## src/rtl/line_decoder_pkg.sv

```systemverilog
// Shared widths and the reversed one-hot decode used by the line decoder.
// Select index n lights output bit (OUT_W-1-n), so n=0 drives the MSB.
package line_decoder_pkg;

    localparam int SEL_W = 3;
    localparam int OUT_W = 8;

    // Reversed mapping: select 0 lights the MSB; disabled gives all zeros.
    function automatic logic [OUT_W-1:0] decode_rev(input logic en, input logic [SEL_W-1:0] sel);
        logic [OUT_W-1:0] one;
        one = OUT_W'(1);
        return en ? (one << (SEL_W'(OUT_W-1) - sel)) : '0;
    endfunction

endpackage

```

## src/rtl/line_decoder_if.sv

```systemverilog
// Select/enable inputs and decoded outputs of the line decoder.
// The master drives the select side; the slave is the decoder itself.
interface line_decoder_if;
    import line_decoder_pkg::*;

    logic             Enable;
    logic             A;
    logic             B;
    logic             C;
    logic [OUT_W-1:0] F;
    logic [OUT_W-1:0] F_q;
    logic             en_q;

    modport master (
        output Enable, A, B, C,
        input  F, F_q, en_q
    );

    modport slave (
        input  Enable, A, B, C,
        output F, F_q, en_q
    );

endinterface

```

## src/rtl/line_decoder_reg.sv

```systemverilog
// Output register for the decoder: holds the decoded lines plus the enable
// that qualifies them, cleared asynchronously by rst_n.
module line_decoder_reg
    import line_decoder_pkg::*;
(
    input  logic             clk,
    input  logic             rst_n,
    input  logic [OUT_W-1:0] d_f,
    input  logic             d_en,
    output logic [OUT_W-1:0] q_f,
    output logic             q_en
);

    // Loads every edge; there is no hold, so q always trails d by one cycle.
    always_ff @(posedge clk or negedge rst_n) begin
        if (!rst_n) begin
            q_f  <= '0;
            q_en <= 1'b0;
        end else begin
            q_f  <= d_f;
            q_en <= d_en;
        end
    end

endmodule

```

## src/rtl/line_decoder.sv

```systemverilog
// Enable-gated 3-to-8 reversed line decoder with a combinational output for
// same-cycle consumers and a registered copy for high fan-out destinations.
module line_decoder
    import line_decoder_pkg::*;
(
    input logic          clk,
    input logic          rst_n,
    line_decoder_if.slave bus
);

    logic [SEL_W-1:0] sel;
    logic [OUT_W-1:0] f;
    logic [OUT_W-1:0] f_q;
    logic             en_q;

    assign sel = {bus.A, bus.B, bus.C};

    // F ignores clk and rst_n so it keeps tracking the inputs through a reset.
    assign f = decode_rev(bus.Enable, sel);

    line_decoder_reg u_reg (
        .clk   (clk),
        .rst_n (rst_n),
        .d_f   (f),
        .d_en  (bus.Enable),
        .q_f   (f_q),
        .q_en  (en_q)
    );

    assign bus.F    = f;
    assign bus.F_q  = f_q;
    assign bus.en_q = en_q;

endmodule

```

## src/flat_wrapper.sv

```systemverilog
// flat-port wrapper written by rule: the top's interface ports become plain ports
module line_decoder_flat import line_decoder_pkg::*;
  (clk, rst_n, bus_Enable, bus_A, bus_B, bus_C, bus_F, bus_F_q, bus_en_q);
  line_decoder_if bus_i ();
  input logic clk;
  input logic rst_n;
  input wire logic [$bits(bus_i.Enable)-1:0] bus_Enable;
  input wire logic [$bits(bus_i.A)-1:0] bus_A;
  input wire logic [$bits(bus_i.B)-1:0] bus_B;
  input wire logic [$bits(bus_i.C)-1:0] bus_C;
  output wire logic [$bits(bus_i.F)-1:0] bus_F;
  output wire logic [$bits(bus_i.F_q)-1:0] bus_F_q;
  output wire logic [$bits(bus_i.en_q)-1:0] bus_en_q;
  assign bus_i.Enable = bus_Enable;
  assign bus_i.A = bus_A;
  assign bus_i.B = bus_B;
  assign bus_i.C = bus_C;
  assign bus_F = bus_i.F;
  assign bus_F_q = bus_i.F_q;
  assign bus_en_q = bus_i.en_q;
  line_decoder u_core (.clk(clk), .rst_n(rst_n), .bus(bus_i));
endmodule
```

## config.mk

```make
export PLATFORM = asap7
export DESIGN_NAME = line_decoder_flat
export DESIGN_NICKNAME = d
export VERILOG_FILES = /design/src/rtl/line_decoder_pkg.sv /design/src/rtl/line_decoder_if.sv /design/src/rtl/line_decoder_reg.sv /design/src/rtl/line_decoder.sv /design/src/flat_wrapper.sv
export SDC_FILE = /design/constraint.sdc
export NUM_CORES = 1
export LEC_CHECK = 0
export ABC_AREA = 1
export BUFFER_PORTS_ARGS = -buffer_cell BUFx2_ASAP7_75t_R
export CAP_MARGIN = 15
export CELL_PAD_IN_SITES_DETAIL_PLACEMENT = 1
export CELL_PAD_IN_SITES_GLOBAL_PLACEMENT = 2
export CORE_ASPECT_RATIO = 1.2
export CORE_MARGIN = 1
export CORE_UTILIZATION = 27
export CORNER = BC
export DETAILED_ROUTE_END_ITERATION = 8
export PLACE_DENSITY = 0.83
export SYNTH_ARGS = -nofsm -noshare
export SYNTH_HDL_FRONTEND = slang
export SYNTH_HIERARCHICAL = 1
export SYNTH_MINIMUM_KEEP_SIZE = 0
export SYNTH_SLANG_ARGS = --single-unit
```

## constraint.sdc

```tcl
# times in ps, capacitances in fF
create_clock -name clk -period 80 [get_ports clk]
set_input_delay 4 -clock clk [delete_from_list [all_inputs] [get_ports clk]]
set_output_delay 4 -clock clk [all_outputs]
set_load 10 [all_outputs]
```

==> results.txt, run 1 <==
The flow ran to the end, but the final reports show violations. The checks that failed: setup timing. The share of final-layout standard cells stronger than drive strength 1 is 0.699. The first global-routing pass estimated 184 um of wire. The number of setup buffers added after CTS is 0. STA classifies the critical path endpoint as an output pin. The number of distinct standard cells referenced by the synthesized netlist is 7. The total routing usage reported by global routing is 0.0358.

Entering global routing, the biggest net connects 10 pins. The simple-gate area share of the yosys netlist is 0.252. The per-cell via count in the routed design came out at 3.68. The mapped cell area came out at 5.79 um2. The level count of the clock H-tree came out at 1. By count the netlist is led by INVx3_ASAP7_75t_R, DFFASRHQNx1_ASAP7_75t_R, NOR2x1_ASAP7_75t_R, NAND2x1_ASAP7_75t_R, NAND2x2_ASAP7_75t_R.

For the pin with the worst max-slew slack, the measured transition is 27.9 ps. The xor-xnor portion of the synthesized cell area came out at 0. The count of antenna-violating nets left after detailed routing is 0. The worst setup path is of the register to output pin kind. The port buffer count is 22. Summed over all failing endpoints, the final setup total negative slack is -197 ps.

INVx3_ASAP7_75t_R is the most common cell in the netlist. The final number of max-transition violations came out at 0. Of the total synthesized cell area, the portion taken by full adders, half adders and majority gates is 0.

For this design the ratio of total power to cell area is 30500 nW/um2. The post-synthesis average cell area came out at about 0.16 um2. The remaining global-route overflow came out at 0. The congestion estimate from routability-driven global placement came to about 0.46. The number of placement rows is 18. The synthesis-to-layout area growth is 97.2%. The TritonCTS clock tree is built. The top-level port count came out at 23. The effective utilization at floorplan came out at 0.286. Setup violations remaining at the end of the flow were counted as 9. The share of total power dissipated in sequential elements is 0.325.

The largest vdd supply drop is just over 7 mV. The gate count of the mapped netlist is 36. The footprint of the multi-input gates came out at about 1.6 um2. The total number of nets in the final design came out at 90. The worst pin sits at a relative slew slack of 0.913. By area, the combinational part of the netlist is dominated by simple AND/OR/NAND/NOR gates. Summed over all cells, the static leakage comes to about 6.7 nW. Detailed routing inserted a total of about 440 vias. The M4 layer wire length in the routed design came out at between 10 and 15 um. The uppermost signal routing layer after detailed routing is M5. The number of global-route vias before repair is 500. By area the synthesized netlist is led by DFFASRHQNx1_ASAP7_75t_R, INVx3_ASAP7_75t_R, NOR2x1_ASAP7_75t_R, NAND2x2_ASAP7_75t_R, NAND2x1_ASAP7_75t_R. The arrival time at the worst endpoint came out at about 100 ps. After the flow finishes, the layout carries non-filler instances totaling 119. The number of synthesis warnings is 34. The violation count after the first detailed-route iteration came out at 0. The post-CTS clock slew at the launch and capture registers of the worst setup and hold paths came out at around 13 ps. The length of routed M3 wiring is 74 um. For this run, the detailed router's first-pass iteration total came to 1.

The die covers about 44 um2. The portion of total power attributed to combinational logic came out at 0.321. The fraction of power consumed by the clock network came out at 0.355.

The share of synthesized area in the top cell type comes to 0.589. The leading register cell type out of synthesis is DFFASRHQNx1_ASAP7_75t_R. The floorplan core area is 20.2 um2. The biggest area contributor in the post-synthesis netlist is DFFASRHQNx1_ASAP7_75t_R. The number of antenna diodes in the final layout is 0. The sequential-to-total area share from yosys stat is 0.589. The average detailed-routed wire length per instance is 1.05 um.

The hold path depth is 3. The final critical-path required period is roughly 100 ps. The achievable clock frequency came out at between 9000 and 10000 MHz. The area fraction in compound gates after synthesis is 0.

Across the run, the number of max-cap violations was 0. The post-route worst setup slack is -23.5 ps. Counting the fill cells in the layout gives 150. The switching share of power is 0.375. The number of clock sinks is 9. The M2 wire length came out at 24 um. The largest buffer count on any clock path came out at 2. The height of the die is approximately 7 um. In the final layout, flip-flops and latches occupy 3.41 um2. The number of failing hold endpoints at the final stage came to 0. The utilization after layout came out at 0.565.

The number of buffers created by CTS came out at 3. Setup repair after global routing could not meet its margin everywhere. The post-detailed-route DRC marker count is 0. In this run, synthesis produced a sequential element count of 9. The power after layout is between 0.0003 and 0.0004 W.

The net load switching power came out at 0.000130 W. Wires add up to 125 um. The cell-internal power came out at 0.000217 W. Of the available clock period, the critical path in the final layout requires 1.29. The HPWL after detailed placement is between 80 and 90 um. The die width came out at 6.23 um. The fraction of registers with async set/reset is 1.00. The cell sitting at the root of the clock tree is a BUFx2_ASAP7_75t_R. The required time of the critical path is around 76 ps. The maximum fanout encountered on the critical timing path came out at 1. The worst min-delay path class is input pin to register. The number of placed cells counting well taps came out at about 100. The worst setup path is launched from a register.
-- layout make-up --
cell class	count	share of cell area
timing repair buffer	35	0.330
sequential	9	0.299
multi-input combinational	14	0.143
tap	36	0.0920
inverter	12	0.0766
tie	9	0.0345
clock buffer	4	0.0255
-- critical path: stages, from the launching register on --
cell                     delay [ps]
DFFASRHQNx1_ASAP7_75t_R          46
INVx3_ASAP7_75t_R                 8
BUFx6f_ASAP7_75t_R               16
-- worst paths after layout --
path / start / endpoint / slack [ps]
min in group asynchronous: rst_n / u_core/u_reg/q_f[4]$_DFF_PN0_ / 7
max: u_core/u_reg/q_f[2]$_DFF_PN0_ / bus_F_q[2] / -24
min: bus_Enable / u_core/u_reg/q_en$_DFF_PN0_ / 1
max in group asynchronous: rst_n / u_core/u_reg/q_f[1]$_DFF_PN0_ / 61
-- per-stage QoR --
| step | hold WS, ps | setup slack [ps] | cell area, um2 |
|---|---|---|---|
| 2_1_floorplan | -12.9 | 8.25 | 6.14 |
| 3_3_place_gp | 9.12 | -5.65 | 8.79 |
| 3_5_place_dp | 9.05 | -5.55 | 8.79 |
| 4_1_cts | 0.411 | -21.5 | 10.6 |
| 5_1_grt | 0.192 | -27.4 | 11.4 |
| 6_report | 1.37 | -23.5 | 11.4 |
-- kinds of logic after synthesis --
logic type,Yosys count
simple gates,14
buf+inv,12
flops,9
other cells,1
-- placed cells by master (no fill, tap or decap) --
cell type                 n
DFFASRHQNx1_ASAP7_75t_R   9
BUFx3_ASAP7_75t_R         5
NOR2x1_ASAP7_75t_R        6
BUFx6f_ASAP7_75t_R       15
NOR2x2_ASAP7_75t_R        2
TIEHIx1_ASAP7_75t_R       9
NAND2x2_ASAP7_75t_R       5
BUFx2_ASAP7_75t_R        18
NAND2x1_ASAP7_75t_R       1
INVx3_ASAP7_75t_R        12
BUFx4f_ASAP7_75t_R        1
-- flip-flops by register name, indices dropped and copies added, names as in the netlist --
name,count
u_core/u_reg/q_en,1
u_core/u_reg/q_f,8
-- power by group through the flow --
stage	clock network [W]	registers [W]	logic [W]
CTS	0.000120	0.000113	0.000101
global route	0.000133	0.000113	0.000115
detailed placement	0	0.000115	0.0000825
floorplan	0	0.000115	0.0000571
global placement	0	0.000115	0.0000821
finish	0.000123	0.000113	0.000111
-- what timing repair did --
| action | CTS | global route |
|---|---|---|
| setup endpoints to repair | 17 | 16 |
| pin swaps | 0 | 3 |
| endpoints found under the hold margin | 13 | 5 |
| resized for setup | 40 | 15 |
| hold buffers | 8 | 5 |
-- per-layer routing --
| layer | global-route usage | vias to the layer above |
|---|---|---|
| M1 | - | 179 |
| M2 | 0.0404 | 219 |
| M3 | 0.0782 | 25 |
| M4 | 0.0164 | 15 |
| M5 | 0.0398 | 0 |
| M6 | 0 | 0 |
| M7 | 0 | - |
Note: power is estimated with default switching activity, not from simulation.
==> run 2, diff against run 1 <==
--- a/config.mk
+++ b/config.mk
@@ -21,3 +21,4 @@
 export SYNTH_HIERARCHICAL = 1
 export SYNTH_MINIMUM_KEEP_SIZE = 0
 export SYNTH_SLANG_ARGS = --single-unit
+export TNS_END_PERCENT = 5
==> run 2 against run 1 <==
  * The run still ends with setup timing unresolved
  * Clock power about the same
  * Total power is 3.1% lower
  * Global-route usage unchanged
  * Largest power group unchanged
==> results.txt, run 2 (synthesis gave the netlist of run 1 again) <==
The die width is 6.23 um (unchanged). The per-cell via count in the routed design is 3.67 (was 3.68). The worst min-delay path class was input pin to register (unchanged).

The overall routed net length came out at 111 um (was 125 um). The flip-flop count of the largest register, all copies and words added is 8 (unchanged). The actual transition at the worst max-transition pin is 27.5 ps (was 27.9 ps).

The count of antenna-violating nets left after detailed routing is 0 (unchanged). The M2 wire length came out at 23 um (was 24 um). The part of the cycle the worst path needs came to 1.28 (was 1.29). The number of max-cap violations came out at 0 (unchanged). The number of clock sinks came out at 9 (unchanged).

The share of final-layout standard cells stronger than drive strength 1 came out at 0.641 (was 0.699). The achievable clock frequency came out at 9770 MHz (was 9660 MHz). The post-CTS clock slew at the launch and capture registers of the worst setup and hold paths was 12 ps (was 13 ps).

The startpoint class of the critical path is a register (unchanged). The power density over the cells is 31100 nW/um2 (was 30500 nW/um2). The arrival time at the worst endpoint came out at 98 ps (was 100 ps). The utilization after layout came to 0.537 (was 0.565). The remaining global-route overflow is 0 (unchanged). The number of placement rows came out at 18 (unchanged).

The post-detailed-route DRC marker count is 0 (unchanged). The global-route wire length before repair came out at 184 um (unchanged). The port buffer count was 22 (unchanged). The number of failing hold endpoints at the final stage is 0 (unchanged). The maximum number of pins on one net before global-route repair is 10 (unchanged).

The height of the die came out at 7.07 um (unchanged). The M4 layer wire length in the routed design was 11 um (unchanged). The level count of the clock H-tree was 1 (unchanged). The floorplan core area came out at 20.2 um2 (unchanged). The clock tree root driver cell is BUFx2_ASAP7_75t_R (unchanged).

The placed wire-length estimate came out at 84.6 um (unchanged). The TritonCTS clock tree is built (unchanged). The average detailed-routed wire length per instance came out at 0.974 um (was 1.05 um). The detailed-routing iteration count for the pre-antenna-repair pass came to 1 (unchanged).

The uppermost signal routing layer after detailed routing was M5 (unchanged). The number of diodes added for antenna fixing is 0 (unchanged). The number of global-route vias before repair was 500 (unchanged).

The number of buffers created by CTS is 3 (unchanged). The post-route worst setup slack came out at -22.3 ps (was -23.5 ps). The worst hold slack after final layout came out at 2.25 ps (was 1.37 ps).

Unrepaired setup endpoints after global routing: yes (unchanged). The most common cell after layout, fill and taps aside is BUFx2_ASAP7_75t_R (unchanged). The number of inserted filler cells in the final layout came out at 145 (was 150). The maximum fanout encountered on the critical timing path is 1 (unchanged). Commonest cells after routing, fill and taps aside: BUFx2_ASAP7_75t_R, BUFx6f_ASAP7_75t_R, INVx3_ASAP7_75t_R (unchanged). The largest buffer count on any clock path came to 2 (unchanged). Largest registers: u_core/u_reg/q_f: 8 flops, u_core/u_reg/q_en: 1 flops (unchanged). The routability congestion estimate from global placement is 0.461 (unchanged). The top-level port count is 23 (unchanged). The required time of the critical path was 76 ps (about the same).

The largest vdd supply drop was 7.10 mV (was 7.15 mV). The leakage power is 6.24 nW (was 6.72 nW). The total number of nets in the final design is 85 (was 90). The detailed-route via count was 418 (was 438). The final instance area came out at 10.8 um2 (was 11.4 um2).

The length of routed M3 wiring is 62 um (was 74 um). The effective utilization at floorplan came to 0.286 (unchanged). The critical path class is register to output pin (unchanged). The final critical-path required period is 102 ps (was 104 ps). The number of setup buffers added after CTS is 0 (unchanged). The area enclosed by the die boundary is 44.0 um2 (unchanged). Result of the run: finished, violations left (unchanged). The cell area after placement came out at 8.79 um2 (unchanged).

The violation count after the first detailed-route iteration came out at 0 (unchanged). The worst-case setup slack after placement came to -5.55 ps (unchanged). The final number of max-transition violations came to 0 (unchanged).

The synthesis-to-layout area growth was 87.4% (was 97.2%). The total routing usage reported by global routing was 0.0358 (unchanged). The relative slew slack was 0.914 (was 0.913). Violations in the final reports: setup timing (unchanged). The type of element capturing the critical path is an output pin (unchanged). The number of endpoints failing setup at the final stage is 11 (was 9).

The register name with the most flops is u_core/u_reg/q_f (unchanged).
-- run 2: cell count changes in the layout (fill, tap and decap cells not counted) --
cell	delta
NAND2x1_ASAP7_75t_R	+2
NAND2x2_ASAP7_75t_R	-2
BUFx2_ASAP7_75t_R	-1
NOR2x2_ASAP7_75t_R	-1
NOR2x1_ASAP7_75t_R	+1
BUFx6f_ASAP7_75t_R	+1
BUFx3_ASAP7_75t_R	-4
BUFx4f_ASAP7_75t_R	-1
-- run 2: final timing paths --
kind / startpoint / end / cells after the start
worst min-delay path: bus_B / u_core/u_reg/q_f[1]$_DFF_PN0_ / 3
max in group asynchronous: rst_n / u_core/u_reg/q_f[3]$_DFF_PN0_ / 4
min in group asynchronous: rst_n / u_core/u_reg/q_f[4]$_DFF_PN0_ / 4
worst max-delay path: u_core/u_reg/q_f[0]$_DFF_PN0_ / bus_F_q[0] / 2
-- run 2: metrics by stage --
stage          instances  power (W)  setup TNS, ps
5_1_grt              114   0.000350           -230
2_1_floorplan         44   0.000172              0
3_3_place_gp         102   0.000197          -28.7
4_1_cts              114   0.000334           -189
3_5_place_dp         102   0.000198          -32.3
6_report             114   0.000337           -190
-- run 2: metal layers --
layer | vias to the layer above | GRT usage
M6 | 0 | 0
M2 | 202 | 0.0404
M5 | 0 | 0.0398
M3 | 30 | 0.0782
M7 | - | 0
M4 | 17 | 0.0164
M1 | 169 | -
-- run 2: layout make-up --
| cell class | count | area (um2) | share of cell area |
|---|---|---|---|
| flip-flops and latches | 9 | 3.41 | 0.315 |
| repair buffers | 30 | 3.37 | 0.310 |
| multi-input cells | 14 | 1.46 | 0.134 |
| well taps | 36 | 1.05 | 0.0968 |
| inverters | 12 | 0.875 | 0.0806 |
| tie cells | 9 | 0.394 | 0.0363 |
| clock buffers | 4 | 0.292 | 0.0269 |
-- run 2: what timing repair did --
| action | in CTS | in global routing |
|---|---|---|
| gates resized for setup | 40 | 9 |
| pin swaps | 0 | 0 |
| endpoints found under the hold margin | 13 | 0 |
| hold buffers | 8 | 0 |
| endpoints found under the setup margin | 17 | 16 |
-- run 2: worst max-delay path, cell delays in order (launching register included) --
cell	delay [ps]
DFFASRHQNx1_ASAP7_75t_R	46
INVx3_ASAP7_75t_R	8
BUFx6f_ASAP7_75t_R	16
-- run 2: where the power goes --
group          leakage (nW)  total (W)  switching (W)  internal [W]
combinational          5.13   0.000104      0.0000666     0.0000374
clock                 0.174   0.000120      0.0000540     0.0000660
sequential            0.936   0.000113     0.00000378      0.000109
==> run 3, diff against run 2 <==
--- a/config.mk
+++ b/config.mk
@@ -15,7 +15,9 @@
 export CORE_UTILIZATION = 27
 export CORNER = BC
 export DETAILED_ROUTE_END_ITERATION = 8
+export HOLD_SLACK_MARGIN = 8.0
 export PLACE_DENSITY = 0.83
+export SKIP_CTS_REPAIR_TIMING = 1
 export SYNTH_ARGS = -nofsm -noshare
 export SYNTH_HDL_FRONTEND = slang
 export SYNTH_HIERARCHICAL = 1
==> run 3 against run 2 <==
  * The flow still finishes with violations (setup timing)
  * Critical path type unchanged
  * Total power increased by 1.4%
  * Critical endpoint is now bus_en_q
  * Sequential power is essentially flat
  * Cell area is 4.6% higher
  * Via count rose by 4.8%
==> results.txt, run 3 (synthesis gave the netlist of run 1 again) <==
The worst hold slack after final layout came out at 11.1 ps (was 2.25 ps). The number of global-route vias before repair is 421 (was 500). The level count of the clock H-tree is 1 (unchanged).

The most common cell after layout, fill and taps aside is BUFx2_ASAP7_75t_R (unchanged). The global-route wire length before repair came to 159 um (was 184 um). The final instance area came out at 11.3 um2 (was 10.8 um2). The share of final-layout standard cells stronger than drive strength 1 was 0.671 (was 0.641). The number of placement rows was 18 (unchanged). The total number of nets in the final design is 92 (was 85). The detailed-routing iteration count for the pre-antenna-repair pass is 1 (unchanged). The total routing usage reported by global routing came out at 0.0308 (was 0.0358). Unrepaired setup endpoints after global routing: yes (unchanged). The register name with the most flops is u_core/u_reg/q_f (unchanged). The number of clock sinks is 9 (unchanged).

The power density over the cells is 30100 nW/um2 (was 31100 nW/um2). The worst min-delay path class was input pin to register (unchanged). The number of max-cap violations is 0 (unchanged). The floorplan core area is 20.2 um2 (unchanged). The remaining global-route overflow came out at 0 (unchanged). The maximum number of pins on one net before global-route repair was 10 (unchanged). Commonest cells after routing, fill and taps aside: BUFx2_ASAP7_75t_R, BUFx6f_ASAP7_75t_R, INVx3_ASAP7_75t_R (unchanged). The height of the die came out at 7.07 um (unchanged).

Largest registers: u_core/u_reg/q_f: 8 flops, u_core/u_reg/q_en: 1 flops (unchanged). The hold path depth is 5 (was 3). The number of failing hold endpoints at the final stage is 0 (unchanged). The part of the cycle the worst path needs is 1.29 (was 1.28). The actual transition at the worst max-transition pin came out at 28.1 ps (was 27.5 ps). The largest buffer count on any clock path was 2 (unchanged). The post-CTS clock slew at the launch and capture registers of the worst setup and hold paths came out at 12 ps (about the same). The number of placed cells counting well taps came out at 102 (unchanged). The number of endpoints failing setup at the final stage came out at 17 (was 11). The type of element capturing the critical path was an output pin (unchanged). The number of diodes added for antenna fixing is 0 (unchanged).

The M2 wire length was 27 um (was 23 um). The required time of the critical path came out at 76 ps (about the same). The length of routed M3 wiring came out at 61 um (was 62 um). The flip-flop count of the largest register, all copies and words added is 8 (unchanged). The violation count after the first detailed-route iteration is 0 (unchanged). The area enclosed by the die boundary is 44.0 um2 (unchanged). The clock tree root driver cell is BUFx2_ASAP7_75t_R (unchanged).

The per-cell via count in the routed design is 3.62 (was 3.67). The count of antenna-violating nets left after detailed routing came out at 0 (unchanged). The port buffer count is 22 (unchanged). The effective utilization at floorplan came out at 0.286 (unchanged).

The routability congestion estimate from global placement came out at 0.461 (unchanged). The final number of max-transition violations was 0 (unchanged). The die width came out at 6.23 um (unchanged). The placed wire-length estimate was 84.6 um (unchanged). The achievable clock frequency came out at 9720 MHz (was 9770 MHz). The maximum fanout encountered on the critical timing path came out at 1 (unchanged). The overall routed net length came out at 113 um (was 111 um). The post-detailed-route DRC marker count is 0 (unchanged). The worst-case setup slack after placement came out at -5.55 ps (unchanged). The startpoint class of the critical path is a register (unchanged).

The top-level port count is 23 (unchanged). The number of buffers created by CTS was 3 (unchanged). The post-route worst setup slack came out at -22.9 ps (was -22.3 ps).

Result of the run: finished, violations left (unchanged). The power after layout is 0.000342 W (was 0.000337 W). The TritonCTS clock tree is built (unchanged). The critical path class is register to output pin (unchanged). The cell area after placement is 8.79 um2 (unchanged). The final critical-path required period was 103 ps (was 102 ps). The relative slew slack is 0.912 (was 0.914). The post-layout instance count excluding filler cells came to 121 (was 114). Violations in the final reports: setup timing (unchanged). The leakage power came to 6.59 nW (was 6.24 nW). The detailed-route via count came out at 438 (was 418). The average detailed-routed wire length per instance is 0.934 um (was 0.974 um). The largest vdd supply drop is 7.06 mV (was 7.10 mV).

The number of inserted filler cells in the final layout came out at 155 (was 145). The synthesis-to-layout area growth came out at 96.0% (was 87.4%). The M4 layer wire length in the routed design is 12 um (was 11 um). The arrival time at the worst endpoint came out at 99 ps (was 98 ps).
## run 3: cell count changes in the layout (fill, tap and decap cells not counted), sizes merged
| cell | change |
|---|---|
| BUF | +7 |
## run 3: critical path: stages (launching register included)
cell	delay [ps]
DFFASRHQNx1_ASAP7_75t_R	46
INVx3_ASAP7_75t_R	8
BUFx6f_ASAP7_75t_R	16
## run 3: cell type report
type / count / area, um2 / share of cell area
clock buffers: 4 / 0.292 / 0.0257
inverters: 12 / 0.875 / 0.0771
multi-input cells: 14 / 1.46 / 0.129
flip-flops and latches: 9 / 3.41 / 0.301
well taps: 36 / 1.05 / 0.0925
tie cells: 9 / 0.394 / 0.0347
repair buffers: 37 / 3.86 / 0.341
## run 3: worst paths after layout
path                                             start                             to  slack [ps]
min in group asynchronous                        rst_n  u_core/u_reg/q_f[4]$_DFF_PN0_          19
setup / recovery           u_core/u_reg/q_en$_DFF_PN0_                       bus_en_q         -23
hold / removal                                   bus_B  u_core/u_reg/q_f[7]$_DFF_PN0_          11
max in group asynchronous                        rst_n  u_core/u_reg/q_f[3]$_DFF_PN0_          48
## run 3: metrics by stage
step                TNS [ps]  utilization
finish                  -262        0.561
global route            -310        0.561
CTS                     -297        0.449
detailed placement     -32.3        0.435
global placement       -28.7        0.435
floorplan                  0            -
## run 3: layer usage
| metal | up-vias | share of wire | track usage |
|---|---|---|---|
| M7 | - | 0 | 0 |
| M5 | 0 | 0.12 | 0.0369 |
| M2 | 213 | 0.24 | 0.0422 |
| M1 | 183 | - | - |
| M3 | 27 | 0.54 | 0.0558 |
| M4 | 15 | 0.11 | 0.0194 |
| M6 | 0 | 0 | 0 |
## run 3: where the power goes
group	switching (W)	internal, W
clock	0.0000538	0.0000660
sequential	0.00000383	0.000109
combinational	0.0000677	0.0000410
